[config.mk]
export PLATFORM = asap7
export DESIGN_NAME = snake_game_core
export DESIGN_NICKNAME = d
export VERILOG_FILES = /design/src/rtl/snake_game_core.sv
export SDC_FILE = /design/constraint.sdc
export NUM_CORES = 1
export LEC_CHECK = 0
export BUFFER_PORTS_ARGS = -buffer_cell BUFx2_ASAP7_75t_R
export CAP_MARGIN = 20
export CORE_MARGIN = 1
export CORE_UTILIZATION = 55
export CORNER = TC
export CTS_CLUSTER_SIZE = 8
export DETAILED_ROUTE_END_ITERATION = 16
export GPL_ROUTABILITY_DRIVEN = 1
export GPL_TIMING_DRIVEN = 0
export HOLD_SLACK_MARGIN = 3.0
export PLACE_DENSITY = 0.77
export SLEW_MARGIN = 20
export SYNTH_ARGS = -nofsm -noshare
export SYNTH_HDL_FRONTEND = slang
export SYNTH_SLANG_ARGS = --single-unit
[constraint.sdc]
# times in ps, capacitances in fF
create_clock -name Clk -period 1152 [get_ports Clk]
set_input_delay 230.4 -clock Clk [delete_from_list [all_inputs] [get_ports Clk]]
set_output_delay 230.4 -clock Clk [all_outputs]
set_load 0.5 [all_outputs]
[src/rtl/snake_game_core.sv]
// snake_game_core: game-state engine for a snake on a 16x16 grid (cells are {y,x}).
// Optional macro SNAKE_WRAP_EN: the head wraps at grid edges instead of hitting a wall.
module snake_game_core #(
  parameter int         WIN_LEN    = 15,
  parameter logic [7:0] START_LOC  = 8'h77,
  parameter logic [7:0] START_FOOD = 8'h2A
) (
  input  logic           Clk,
  input  logic           Reset,
  input  logic           Tick,
  input  logic           Start,
  input  logic           Ack,
  input  logic           BtnU,
  input  logic           BtnD,
  input  logic           BtnL,
  input  logic           BtnR,
  output logic           Qi,
  output logic           Qc,
  output logic           Ql,
  output logic           Qw,
  output logic [7:0]     Food,
  output logic [3:0]     Length,
  output logic [127:0]   Locations_Flat
);

  typedef enum logic [1:0] {QI, QC, QL, QW} state_t;
  // Encoding chosen so that the opposite direction is dir ^ 2'b01.
  typedef enum logic [1:0] {DIR_U, DIR_D, DIR_L, DIR_R} dir_t;

  state_t     state, state_n;
  dir_t       dir, dir_n, dir_req;
  logic       req_vld;
  logic [7:0] seg [16];
  logic [3:0] len, len_inc;
  logic [7:0] food, lfsr, nh;
  logic       pending, wall_hit, self_hit, collide, eat, win, overlap, restart;

  function automatic logic [7:0] lfsr_step(input logic [7:0] v);
    return {v[6:0], v[7] ^ v[5] ^ v[4] ^ v[3]};
  endfunction

  // Next head cell and edge detection
  always_comb begin
    nh       = seg[0];
    wall_hit = 1'b0;
    case (dir)
      DIR_U:   nh[7:4] = seg[0][7:4] - 4'd1;
      DIR_D:   nh[7:4] = seg[0][7:4] + 4'd1;
      DIR_L:   nh[3:0] = seg[0][3:0] - 4'd1;
      default: nh[3:0] = seg[0][3:0] + 4'd1;
    endcase
`ifdef SNAKE_WRAP_EN
    wall_hit = 1'b0;
`else
    case (dir)
      DIR_U:   wall_hit = (seg[0][7:4] == 4'h0);
      DIR_D:   wall_hit = (seg[0][7:4] == 4'hF);
      DIR_L:   wall_hit = (seg[0][3:0] == 4'h0);
      default: wall_hit = (seg[0][3:0] == 4'hF);
    endcase
`endif
  end

  // Body hits for the move, and food-candidate overlap with the live body
  always_comb begin
    eat      = (nh == food) && !pending;
    self_hit = 1'b0;
    overlap  = 1'b0;
    for (int i = 0; i < 16; i++) begin
      if (4'(i) < len) begin
        if ((seg[i] == nh) && (eat || (4'(i) != len - 4'd1))) self_hit = 1'b1;
        if (seg[i] == lfsr) overlap = 1'b1;
      end
    end
  end

  assign len_inc = len + 4'd1;
  assign collide = wall_hit || self_hit;
  assign win     = eat && (len_inc == 4'(WIN_LEN));
  assign restart = Ack && ((state == QL) || (state == QW));

  always_comb begin
    req_vld = 1'b1;
    dir_req = DIR_R;
    if (BtnU)      dir_req = DIR_U;
    else if (BtnD) dir_req = DIR_D;
    else if (BtnL) dir_req = DIR_L;
    else if (BtnR) dir_req = DIR_R;
    else           req_vld = 1'b0;
    dir_n = dir;
    if (req_vld && !((len > 4'd1) && (dir_req == dir_t'(dir ^ 2'b01)))) dir_n = dir_req;
  end

  always_ff @(posedge Clk) begin
    if (Reset) state <= QI;
    else       state <= state_n;
  end

  always_comb begin
    state_n = state;
    case (state)
      QI: if (Start) state_n = QC;
      QC: begin
        if (Tick) begin
          if (collide)  state_n = QL;
          else if (win) state_n = QW;
        end
      end
      QL, QW: if (Ack) state_n = QI;
      default: state_n = QI;
    endcase
  end

  always_comb begin
    Qi = (state == QI);
    Qc = (state == QC);
    Ql = (state == QL);
    Qw = (state == QW);
  end

  // The LFSR survives an Ack restart so successive games see different food.
  always_ff @(posedge Clk) begin
    if (Reset) lfsr <= 8'hB8;
    else       lfsr <= lfsr_step(lfsr);
  end

  always_ff @(posedge Clk) begin
    if (Reset || restart) begin
      len     <= 4'd1;
      seg[0]  <= START_LOC;
      for (int k = 1; k < 16; k++) seg[k] <= 8'h00;
      food    <= START_FOOD;
      dir     <= DIR_R;
      pending <= 1'b0;
    end else begin
      if (pending && !overlap) begin
        food    <= lfsr;
        pending <= 1'b0;
      end
      if (state == QC) begin
        dir <= dir_n;
        if (Tick && !collide) begin
          seg[0] <= nh;
          for (int k = 1; k < 16; k++) seg[k] <= seg[k-1];
          if (eat) begin
            len     <= len_inc;
            pending <= 1'b1;
          end
        end
      end
    end
  end

  for (genvar k = 0; k < 16; k++) begin : g_flat
    assign Locations_Flat[127-8*k -: 8] = seg[k];
  end

  assign Food   = food;
  assign Length = len;

endmodule

==> flow_summary.yaml, run 1 <==
cells_and_area:
  antenna_cells: 0
  nNetsFinal: 1522
  fillCellCount: 1626
  commonest_non_fill_non_tap_cells_in_the_layout: "249 x BUFx2_ASAP7_75t_R, 163 x INVx1_ASAP7_75t_R, 157 x OR4x1_ASAP7_75t_R"
  layout-drive-gt1-share: 0.495
  multi_input_gate_area_um2: 109
  final_area_um2: 192
  final_common_cell: "BUFx2_ASAP7_75t_R"
  seq_area_um2: 44.6
  area_delta_synth_final_pct: 12.7
cts:
  clock_transition_time_at_the_flip_flop_clock_pins_of_the_worst_setup_and_hold_paths_ps: 19
  htree_levels: 4
  clkLatencyLatePin_ps: 88
  root_buffer: "BUFx4_ASAP7_75t_R"
  cts_tree: "done"
  cts_num_sinks: 153
  post_cts_hold_buffer_count: 0
  post_cts_setup_repair_buffer_count: 0
  post_cts_resized: 0
  ctsLongestPathBuffers: 2
  cts_inserted_buffers: 17
placement:
  replace_congestion: 0.680
  port-buffer-count: 151
  placed_area_um2: 186
  place_hpwl_mm: 4.26
floorplan:
  fp.dieW_um: 19.6
  die_h_um: 19.6
  floorplan.die_area_um2: 385
  start_util: 0.563
  core_rows: 64
  floorplan.io_pins: 153
  placeableCoreArea_um2: 303
global_route:
  global_route_overflow: 0
  first_global_vias: 13000
  global_route_wire_length_before_repair_mm: 7.98
  track_usage: 0.174
  largest_net_degree_at_the_start_of_global_routing: 17
logic_synthesis:
  synth_fa_ha_area_frac: 0.00239
  post_synth_inst_count: 1341
  synth.cell_area_um2: 171
  synth_comb_area_leader: "simple AND/OR/NAND/NOR gates"
  async_reset_ff_frac: 0
  xor_xnor_portion_of_the_synthesized_cell_area: 0.206
  total_nets_after_synthesis: 1352
  synth_seq_cells: 153
  synth_compound_area_frac: 0.193
  synth_simple_gate_area_frac: 0.235
  yosysSeqAreaShare: 0.261
  syn_avg_cell_area_um2: 0.127
  synthDistinctLibCells: 44
  synth_top_flop_cell: "DFFHQNx1_ASAP7_75t_R"
  number_of_warnings_issued_by_yosys: 1
route:
  detailedRoute.firstPassIterationCount: 4
  drt_iter0_markers: 437
  wl_per_cell_um: 3.46
  route.detailed.vias_per_inst: 9.16
  routed-via-count: 15100
  detail_route.wirelength_mm: 5.72
  ant_nets: 0
  post-route-drc-count: 0
flow_run:
  max_cap_viol_count: 0
timing:
  post-route-period-util: 0.807
  clock_skew_ps: 6.12
  worst_max_slew_pin_slew_ps: 245
  timing.setup.tns_ps: 0
  final_hold_viol_count: 0
  grt_setup_unrepaired: "no"
  report.final.setup_viol: 0
  timing.max_slew.rel_slack: 0.233
  post-route-min-period_ps: 929
  final-max-slew-violation-count: 0
  achievable-frequency_mhz: 1080
critical_path:
  crit_path_max_fanout: 10
  critPathKind: "register to register"
  endpoint_kind: "register"
  startpoint_type: "register"
  worst_r2r_startpoint: "dir[1]"
  critPathLaunch: "dir[1]"
  required_time_of_the_worst_setup_path_ps: 1232
  worst_ep_arrival_time_ps: 1009
min_path:
  critical_hold_path_startpoint: "seg[0][124]"
  class_of_the_tightest_hold_or_removal_check: "register to register"
pwr:
  p_leak_nw: 189
  ir_worst_vdd_v: 0.00139
  power_density_nw_per_um2: 4040
run_status:
  status: "finished clean"
==> Yosys cell counts, types with 6 or more instances <==
master                  n  area share
OR4x1_ASAP7_75t_R     157       0.094
OR3x1_ASAP7_75t_R      33       0.017
OR5x1_ASAP7_75t_R      21       0.014
OAI21x1_ASAP7_75t_R     9      0.0061
AND3x1_ASAP7_75t_R     18      0.0092
AO21x1_ASAP7_75t_R     30       0.015
BUFx2_ASAP7_75t_R      97       0.041
AND5x1_ASAP7_75t_R     13      0.0089
DFFHQNx1_ASAP7_75t_R  153        0.26
AOI22x1_ASAP7_75t_R     7      0.0060
AO221x1_ASAP7_75t_R    19       0.016
OA21x2_ASAP7_75t_R     23       0.014
BUFx4f_ASAP7_75t_R     12      0.0082
OA211x2_ASAP7_75t_R   141       0.096
INVx1_ASAP7_75t_R     163       0.042
AND2x2_ASAP7_75t_R     27       0.014
AOI211x1_ASAP7_75t_R    9      0.0092
XNOR2x2_ASAP7_75t_R   151        0.14
NOR2x1_ASAP7_75t_R     26       0.013
AND4x1_ASAP7_75t_R     28       0.017
XOR2x2_ASAP7_75t_R     65       0.061
BUFx3_ASAP7_75t_R      13      0.0067
NAND2x1_ASAP7_75t_R    47       0.024
AO22x1_ASAP7_75t_R      9      0.0069
OR2x2_ASAP7_75t_R      19      0.0097
NAND3x1_ASAP7_75t_R     6      0.0056
==> worst max-delay path, stage by stage, from the launching register on <==
cell                  delay [ps]
DFFHQNx1_ASAP7_75t_R          53
BUFx4f_ASAP7_75t_R            28
BUFx2_ASAP7_75t_R             39
BUFx2_ASAP7_75t_R             44
BUFx2_ASAP7_75t_R             49
NAND2x1_ASAP7_75t_R           30
FAx1_ASAP7_75t_R             173
NAND2x1_ASAP7_75t_R           37
OA21x2_ASAP7_75t_R            44
XNOR2x2_ASAP7_75t_R           35
OR3x1_ASAP7_75t_R             17
OR5x1_ASAP7_75t_R             41
BUFx3_ASAP7_75t_R             42
AOI211x1_ASAP7_75t_R          22
OR4x1_ASAP7_75t_R             36
OR4x1_ASAP7_75t_R             62
BUFx6f_ASAP7_75t_R            40
BUFx4f_ASAP7_75t_R            29
OR4x1_ASAP7_75t_R             44
OA211x2_ASAP7_75t_R           39
==> metal layers <==
layer,GRT usage,vias up,routed length [µm]
M1,-,5118,-
M2,0.377,8004,1770
M3,0.340,1709,2630
M4,0.0768,288,1020
M5,0.0547,10,271
M6,0.00181,2,11
M7,0.00322,-,12
==> cell type report <==
type / count / area share
clock inverter: 7 / 0.00447
inverter: 164 / 0.0374
timing repair buffer: 151 / 0.0572
clock buffer: 25 / 0.0314
multi-input combinational: 897 / 0.565
tap: 128 / 0.0194
sequential: 153 / 0.232
buffer: 127 / 0.0537
==> path summary, 6_finish.rpt <==
kind	to	slack [ps]	depth (start not counted)
worst max-delay path	seg[0][40]	223	19
worst min-delay path	seg[0][124]	76	2
worst max register to register	seg[0][40]	223	19
worst min register to register	seg[0][124]	76	2
==> power breakdown <==
part / internal (mW) / leakage (nW) / switching, mW
Combinational: 0.191 / 145 / 0.182
Sequential: 0.196 / 33.9 / 0.0225
Clock: 0.115 / 10.1 / 0.0702
Total: 0.503 / 189 / 0.274
==> stage by stage <==
| step | util | instances | power (mW) | setup WS [ps] | hold slack, ps |
|---|---|---|---|---|---|
| 2_1_floorplan | - | 1341 | 0.513 | 432 | 72.6 |
| 3_5_place_dp | 0.612 | 1620 | 0.588 | 253 | 75.6 |
| 3_3_place_gp | 0.612 | 1620 | 0.585 | 257 | 76.0 |
| 5_1_grt | 0.635 | 1652 | 0.789 | 217 | 77.5 |
| 6_report | 0.635 | 1652 | 0.777 | 223 | 75.7 |
| 4_1_cts | 0.635 | 1652 | 0.768 | 246 | 76.0 |
==> sequential cells by signal (all words and copies together) (netlist names) <==
name,flops
seg,128
dir,2
Food,8
lfsr,8
pending,1
Length,4
state,2
==> kinds of logic (layout without fill, tap and decap cells) <==
group	count (synthesis)	after routing
AOI/OAI and AO/OA	272	272
DFF	153	153
and+or+nand+nor	404	404
buffers and inverters	291	474
xor gates and xnor gates	219	219
adders and majority gates	2	2
Power figures use the tool's default switching activity.
==> run 2, diff against run 1 <==
==> constraint.sdc (replaced) <==
# times in ps, capacitances in fF
create_clock -name Clk -period 860 [get_ports Clk]
set_input_delay 172 -clock Clk [delete_from_list [all_inputs] [get_ports Clk]]
set_output_delay 172 -clock Clk [all_outputs]
set_load 0.5 [all_outputs]
==> run 2 against run 1 <==
  * Sequential power rose by 34%
  * Hold slack about the same
  * Maximum frequency is 13% higher
  * Final cell count increased by 0.12%
  * Clock skew fell by 0.22 ps
  * Die area unchanged
  * Non-clock buffer count rose by 2
  * Flip-flop and latch count is the same
  * Largest cell class unchanged
  * Largest power group unchanged
==> flow_summary.yaml, run 2 (synthesis gave the netlist of run 1 again) <==
run_status:
  status: "finished clean"
timing:
  final-max-slew-violation-count: 0
  whs_ps: 75.7
  worst_slack_ps: 36.7
  achievable-frequency_mhz: 1210
  final_hold_viol_count: 0
  timing.max_slew.rel_slack: 0.642
  post-route-min-period_ps: 823
  grt_setup_unrepaired: "no"
  post-route-period-util: 0.957
  report.final.setup_viol: 0
  clock_skew_ps: 5.91
  worst_max_slew_pin_slew_ps: 114
  timing.setup.tns_ps: 0
cts:
  cts_num_sinks: 153
  cts_tree: "done"
  cts_inserted_buffers: 17
  clock_transition_time_at_the_flip_flop_clock_pins_of_the_worst_setup_and_hold_paths_ps: 19
  clkLatencyLatePin_ps: 88
  post_cts_resized: 0
  post_cts_hold_buffer_count: 0
  post_cts_setup_repair_buffer_count: 2
  htree_levels: 4
  root_buffer: "BUFx4_ASAP7_75t_R"
  ctsLongestPathBuffers: 2
critical_path:
  largest_stage_delay_on_the_critical_path_ps: 98
  worst_ep_arrival_time_ps: 904
  reg2reg_slack_ps: 37
  critical_path.cell_chain: "BUFx4f > INVx1 > BUFx2 > BUFx2 > NAND2x1 > FAx1 > OR2x2 > NAND2x1 > BUFx2 > XNOR2x2 > AND5x1 > AND4x1 > AND2x2 > OR3x1 > OR4x1 > BUFx6f > BUFx4f > OR4x1 > OA211x2"
  crit_path_frequent_cell: "BUFx2_ASAP7_75t_R"
  worstReg2RegEnd: "seg[0][40]"
  reg2regPathDepth: 19
  critPathKind: "register to register"
  critical-path-slowest-cell: "FAx1_ASAP7_75t_R"
  endpoint_kind: "register"
  worst_r2r_startpoint: "dir[1]"
  startpoint_type: "register"
  crit_path_max_fanout: 10
  required_time_of_the_worst_setup_path_ps: 941
route:
  m3RoutedLength_mm: 2.67
  detailedRoute.firstPassIterationCount: 4
  drt_iter0_markers: 393
  routed-wl-m4_mm: 1.00
  post-route-drc-count: 0
  detail_route.wirelength_mm: 5.72
  routed-via-count: 15100
  ant_nets: 0
  wl_m2_mm: 1.76
  wl_per_cell_um: 3.46
  route.detailed.vias_per_inst: 9.12
cells_and_area:
  regMostFlops: "seg"
  seq_area_um2: 44.6
  multi_input_gate_area_um2: 109
  instances_no_fill: 1654
  layout-drive-gt1-share: 0.495
  fillCellCount: 1626
  post-route-util: 0.635
  antenna_cells: 0
  largest_register_ffs: 128
  area_delta_synth_final_pct: 12.8
  commonest_non_fill_non_tap_cells_in_the_layout: "249 x BUFx2_ASAP7_75t_R, 163 x INVx1_ASAP7_75t_R, 157 x OR4x1_ASAP7_75t_R"
  final_common_cell: "BUFx2_ASAP7_75t_R"
  nNetsFinal: 1524
  final_area_um2: 193
floorplan:
  start_util: 0.563
  placeableCoreArea_um2: 303
  core_rows: 64
  die_h_um: 19.6
  floorplan.io_pins: 153
  fp.dieW_um: 19.6
  floorplan.die_area_um2: 385
global_route:
  largest_net_degree_at_the_start_of_global_routing: 17
  global_route_overflow: 0
  first_global_vias: 13000
  global_route_wire_length_before_repair_mm: 7.98
  track_usage: 0.174
pwr:
  ir_worst_vdd_v: 0.00186
  power_density_nw_per_um2: 5400
  p_leak_nw: 190
  finalPower_mw: 1.04
min_path:
  critical_hold_path_startpoint: "seg[0][124]"
  hold_path_depth: 2
  timing.hold.worst_endpoint: "seg[0][124]"
  class_of_the_tightest_hold_or_removal_check: "register to register"
placement:
  placed_cells: 1620
  place_hpwl_mm: 4.26
  port-buffer-count: 151
  detailedPlace.worstSlack_ps: -38.5
  placed_area_um2: 186
  replace_congestion: 0.680
flow_run:
  max_cap_viol_count: 0
[run 2: cell count changes in the layout (fill, tap and decap cells not counted), sizes merged]
cell,change
BUF,+2
[run 2: report_power, final]
part / switching [mW] / total [mW] / internal (mW)
registers: 0.0300 / 0.293 / 0.263
clock network: 0.0935 / 0.248 / 0.154
logic: 0.243 / 0.500 / 0.257
total: 0.366 / 1.04 / 0.674
[run 2: worst max path at each step]
stage / from / to / slack, ps / cells after the start
after CTS: dir[1] / seg[0][68] / 68 / 19
final: dir[1] / seg[0][40] / 37 / 19
after floorplan: dir[1] / seg[0][51] / 140 / 19
after global placement: dir[1] / seg[0][11] / -35 / 19
after detailed placement: dir[1] / seg[0][4] / -39 / 19
after global routing: dir[1] / seg[0][40] / 37 / 19
[run 2: worst max-delay path: cells and delay by family (launching register included)]
kind	cells	cell delay [ps]
compound gates	1	39
simple gates	9	322
flops	1	54
buf+inv	7	239
xor+xnor	1	46
fa+ha+maj	1	98
[run 2: per-layer routing]
layer,GRT usage,part of all wire,up-vias
M1,-,-,5122
M2,0.378,0.31,8052
M3,0.340,0.47,1613
M4,0.0767,0.18,286
M5,0.0541,0.045,13
M6,0.00181,0.0024,2
M7,0.00322,0.0021,-
[run 2: cell type report]
type	count	share of cell area
clock inverter	7	0.00447
inverter	164	0.0373
buffer	127	0.0537
sequential	153	0.232
tap	128	0.0194
multi-input combinational	897	0.564
timing repair buffer	153	0.0581
clock buffer	25	0.0313
==> run 3, diff against run 2 <==
--- a/config.mk
+++ b/config.mk
@@ -5,6 +5,7 @@
 export SDC_FILE = /design/constraint.sdc
 export NUM_CORES = 1
 export LEC_CHECK = 0
+export ABC_AREA = 1
 export BUFFER_PORTS_ARGS = -buffer_cell BUFx2_ASAP7_75t_R
 export CAP_MARGIN = 20
 export CORE_MARGIN = 1
==> run 3 against run 2 <==
  * Die area decreased by 1.6%
  * Critical path depth up 2
  * Synthesized cell count is 4.4% lower
  * Non-clock buffer count down 13
  * Wire length fell by 12%
  * First-iteration DRC count decreased by 44%
==> flow_summary.yaml, run 3 <==
timing:
  whs_ps: 52.8
  achievable-frequency_mhz: 1300
  final_hold_viol_count: 0
  post-route-min-period_ps: 767
  grt_setup_unrepaired: "no"
  report.final.setup_viol: 0
  timing.setup.tns_ps: 0
  post-route-period-util: 0.892
  timing.max_slew.rel_slack: 0.540
  clock_skew_ps: 7.76
  worst_max_slew_pin_slew_ps: 147
  final-max-slew-violation-count: 0
global_route:
  global_route_overflow: 0
  first_global_vias: 11300
  track_usage: 0.157
  global_route_wire_length_before_repair_mm: 7.10
  largest_net_degree_at_the_start_of_global_routing: 17
critical_path:
  endpoint_kind: "register"
  required_time_of_the_worst_setup_path_ps: 931
  critPathLaunch: "dir[1]"
  worst_r2r_startpoint: "dir[1]"
  critical_path.cell_chain: "BUFx3 > INVx2 > BUFx4f > NOR2x2 > INVx2 > FAx1 > AOI21x1 > AOI21x1 > NOR2x2 > XOR2x2 > NAND3x2 > BUFx6f > OAI21x1 > AOI22x1 > NAND2x1 > NOR2x1 > NAND3x1 > NAND2x2 > BUFx3 > BUFx3 > OAI22x1"
  critical-path-slowest-cell: "NOR2x2_ASAP7_75t_R"
  crit_path_frequent_cell: "BUFx3_ASAP7_75t_R"
  largest_stage_delay_on_the_critical_path_ps: 64
  crit_family: "simple AND/OR/NAND/NOR gates"
  reg2reg_slack_ps: 93
  worst-path-buf-inv: 7
  startpoint_type: "register"
  critPathKind: "register to register"
  crit_path_max_fanout: 10
  worst_ep_arrival_time_ps: 838
cells_and_area:
  commonest_non_fill_non_tap_cells_in_the_layout: "239 x BUFx2_ASAP7_75t_R, 175 x INVx1_ASAP7_75t_R, 153 x DFFHQNx1_ASAP7_75t_R"
  seq_area_um2: 44.6
  nNetsFinal: 1463
  largest_register_ffs: 128
  regMostFlops: "seg"
  multi_input_gate_area_um2: 104
  final_common_cell: "BUFx2_ASAP7_75t_R"
  area_delta_synth_final_pct: 12.7
  post-route-util: 0.629
  antenna_cells: 0
  fillCellCount: 1575
  layout-drive-gt1-share: 0.332
logic_synthesis:
  synth_top_flop_cell: "DFFHQNx1_ASAP7_75t_R"
  syn_avg_cell_area_um2: 0.131
  synthDistinctLibCells: 40
  number_of_warnings_issued_by_yosys: 1
  yosysTopAreaCellShare: 0.266
  total_nets_after_synthesis: 1293
  synth_top_cells_by_count: "175 x INVx1_ASAP7_75t_R, 153 x DFFHQNx1_ASAP7_75t_R, 122 x OAI22x1_ASAP7_75t_R"
  synth.cell_area_um2: 168
  post_synth_inst_count: 1282
  synth_seq_cells: 153
  synth_largest_area_cell: "DFFHQNx1_ASAP7_75t_R"
  async_reset_ff_frac: 0
  synth.area.top_cells: "DFFHQNx1_ASAP7_75t_R 27%, OAI22x1_ASAP7_75t_R 11%, XOR2x2_ASAP7_75t_R 9.9%, NAND2x1_ASAP7_75t_R 6.3%, OAI21x1_ASAP7_75t_R 5.6%"
  synthMostInstantiatedCell: "INVx1_ASAP7_75t_R"
  yosysSeqAreaShare: 0.266
floorplan:
  fp.dieW_um: 19.5
  floorplan.io_pins: 153
  start_util: 0.558
  floorplan.die_area_um2: 379
  core_rows: 64
  die_h_um: 19.5
  placeableCoreArea_um2: 300
cts:
  ctsLongestPathBuffers: 2
  htree_levels: 4
  clkLatencyLatePin_ps: 89
  post_cts_resized: 0
  cts_num_sinks: 153
  post_cts_hold_buffer_count: 0
  clock_transition_time_at_the_flip_flop_clock_pins_of_the_worst_setup_and_hold_paths_ps: 17
  cts_tree: "done"
  cts_inserted_buffers: 17
  root_buffer: "BUFx4_ASAP7_75t_R"
  post_cts_setup_repair_buffer_count: 0
pwr:
  ir_worst_vdd_v: 0.00180
  power_density_nw_per_um2: 5120
  p_leak_nw: 177
route:
  routed-via-count: 13100
  post-route-drc-count: 0
  ant_nets: 0
  detailedRoute.firstPassIterationCount: 4
  wl_per_cell_um: 3.14
  route.detailed.vias_per_inst: 8.19
  detail_route.wirelength_mm: 5.01
  drt_iter0_markers: 222
run_status:
  status: "finished clean"
placement:
  place_hpwl_mm: 3.78
  port-buffer-count: 151
  replace_congestion: 0.668
min_path:
  critical_hold_path_startpoint: "seg[0][123]"
  class_of_the_tightest_hold_or_removal_check: "register to register"
flow_run:
  max_cap_viol_count: 0
run 3: worst reg2reg max path, stage delays in order, from the launching register on:
cell and delay (ps):
DFFHQNx1_ASAP7_75t_R 51, BUFx3_ASAP7_75t_R 30, INVx2_ASAP7_75t_R 19, BUFx4f_ASAP7_75t_R 30, NOR2x2_ASAP7_75t_R 23, INVx2_ASAP7_75t_R 15, FAx1_ASAP7_75t_R 49, AOI21x1_ASAP7_75t_R 30
AOI21x1_ASAP7_75t_R 55, NOR2x2_ASAP7_75t_R 66, XOR2x2_ASAP7_75t_R 57, NAND3x2_ASAP7_75t_R 22, BUFx6f_ASAP7_75t_R 36, OAI21x1_ASAP7_75t_R 22, AOI22x1_ASAP7_75t_R 15, NAND2x1_ASAP7_75t_R 20
NOR2x1_ASAP7_75t_R 15, NAND3x1_ASAP7_75t_R 46, NAND2x2_ASAP7_75t_R 41, BUFx3_ASAP7_75t_R 44, BUFx3_ASAP7_75t_R 41, OAI22x1_ASAP7_75t_R 24
run 3: cells by family after synthesis:
logic type | after synthesis | share of synthesized area
compound gates | 336 | 0.259
xor+xnor | 145 | 0.139
fa+ha+maj | 2 | 0.00243
buf+inv | 297 | 0.111
flops | 153 | 0.266
simple gates | 349 | 0.222
run 3: cell type report:
type | count | share of cell area
Tap cell | 128 | 0.0197
Clock buffer | 25 | 0.0302
Timing Repair Buffer | 151 | 0.0582
Clock inverter | 7 | 0.00478
Inverter | 181 | 0.0425
Sequential cell | 153 | 0.236
Buffer | 116 | 0.0562
Multi-Input combinational cell | 832 | 0.552
run 3: routing by layer:
layer | GRT usage | share of wire | vias to the layer above | wire length [µm]
M7 | 0 | 0 | - | 0
M6 | 0 | 0 | 0 | 0
M5 | 0.0383 | 0.036 | 0 | 179
M4 | 0.0575 | 0.15 | 180 | 747
M3 | 0.314 | 0.48 | 1225 | 2400
M2 | 0.353 | 0.34 | 7059 | 1680
M1 | - | - | 4587 | -
run 3: path summary, 6_finish.rpt:
path	to	cells after the start
hold reg to reg	seg[0][123]	1
hold / removal	seg[0][123]	1
setup / recovery	seg[0][66]	21
setup reg to reg	seg[0][66]	21
run 3: where the power goes:
group | leakage (nW) | internal (mW) | total, mW | switching [mW]
Clock | 9.57 | 0.145 | 0.238 | 0.0931
Sequential | 33.5 | 0.224 | 0.231 | 0.00690
Combinational | 134 | 0.187 | 0.498 | 0.311
run 3: per-stage QoR:
| stage | setup WS (ps) | cells | power [mW] | instance area (µm²) |
|---|---|---|---|---|
| after CTS | 113 | 1593 | 0.961 | 189 |
| after global routing | 81.4 | 1593 | 0.985 | 189 |
| final | 93.0 | 1593 | 0.968 | 189 |
| after floorplan | 218 | 1282 | 0.652 | 168 |
| after global placement | 125 | 1561 | 0.727 | 182 |
| after detailed placement | 120 | 1561 | 0.731 | 182 |
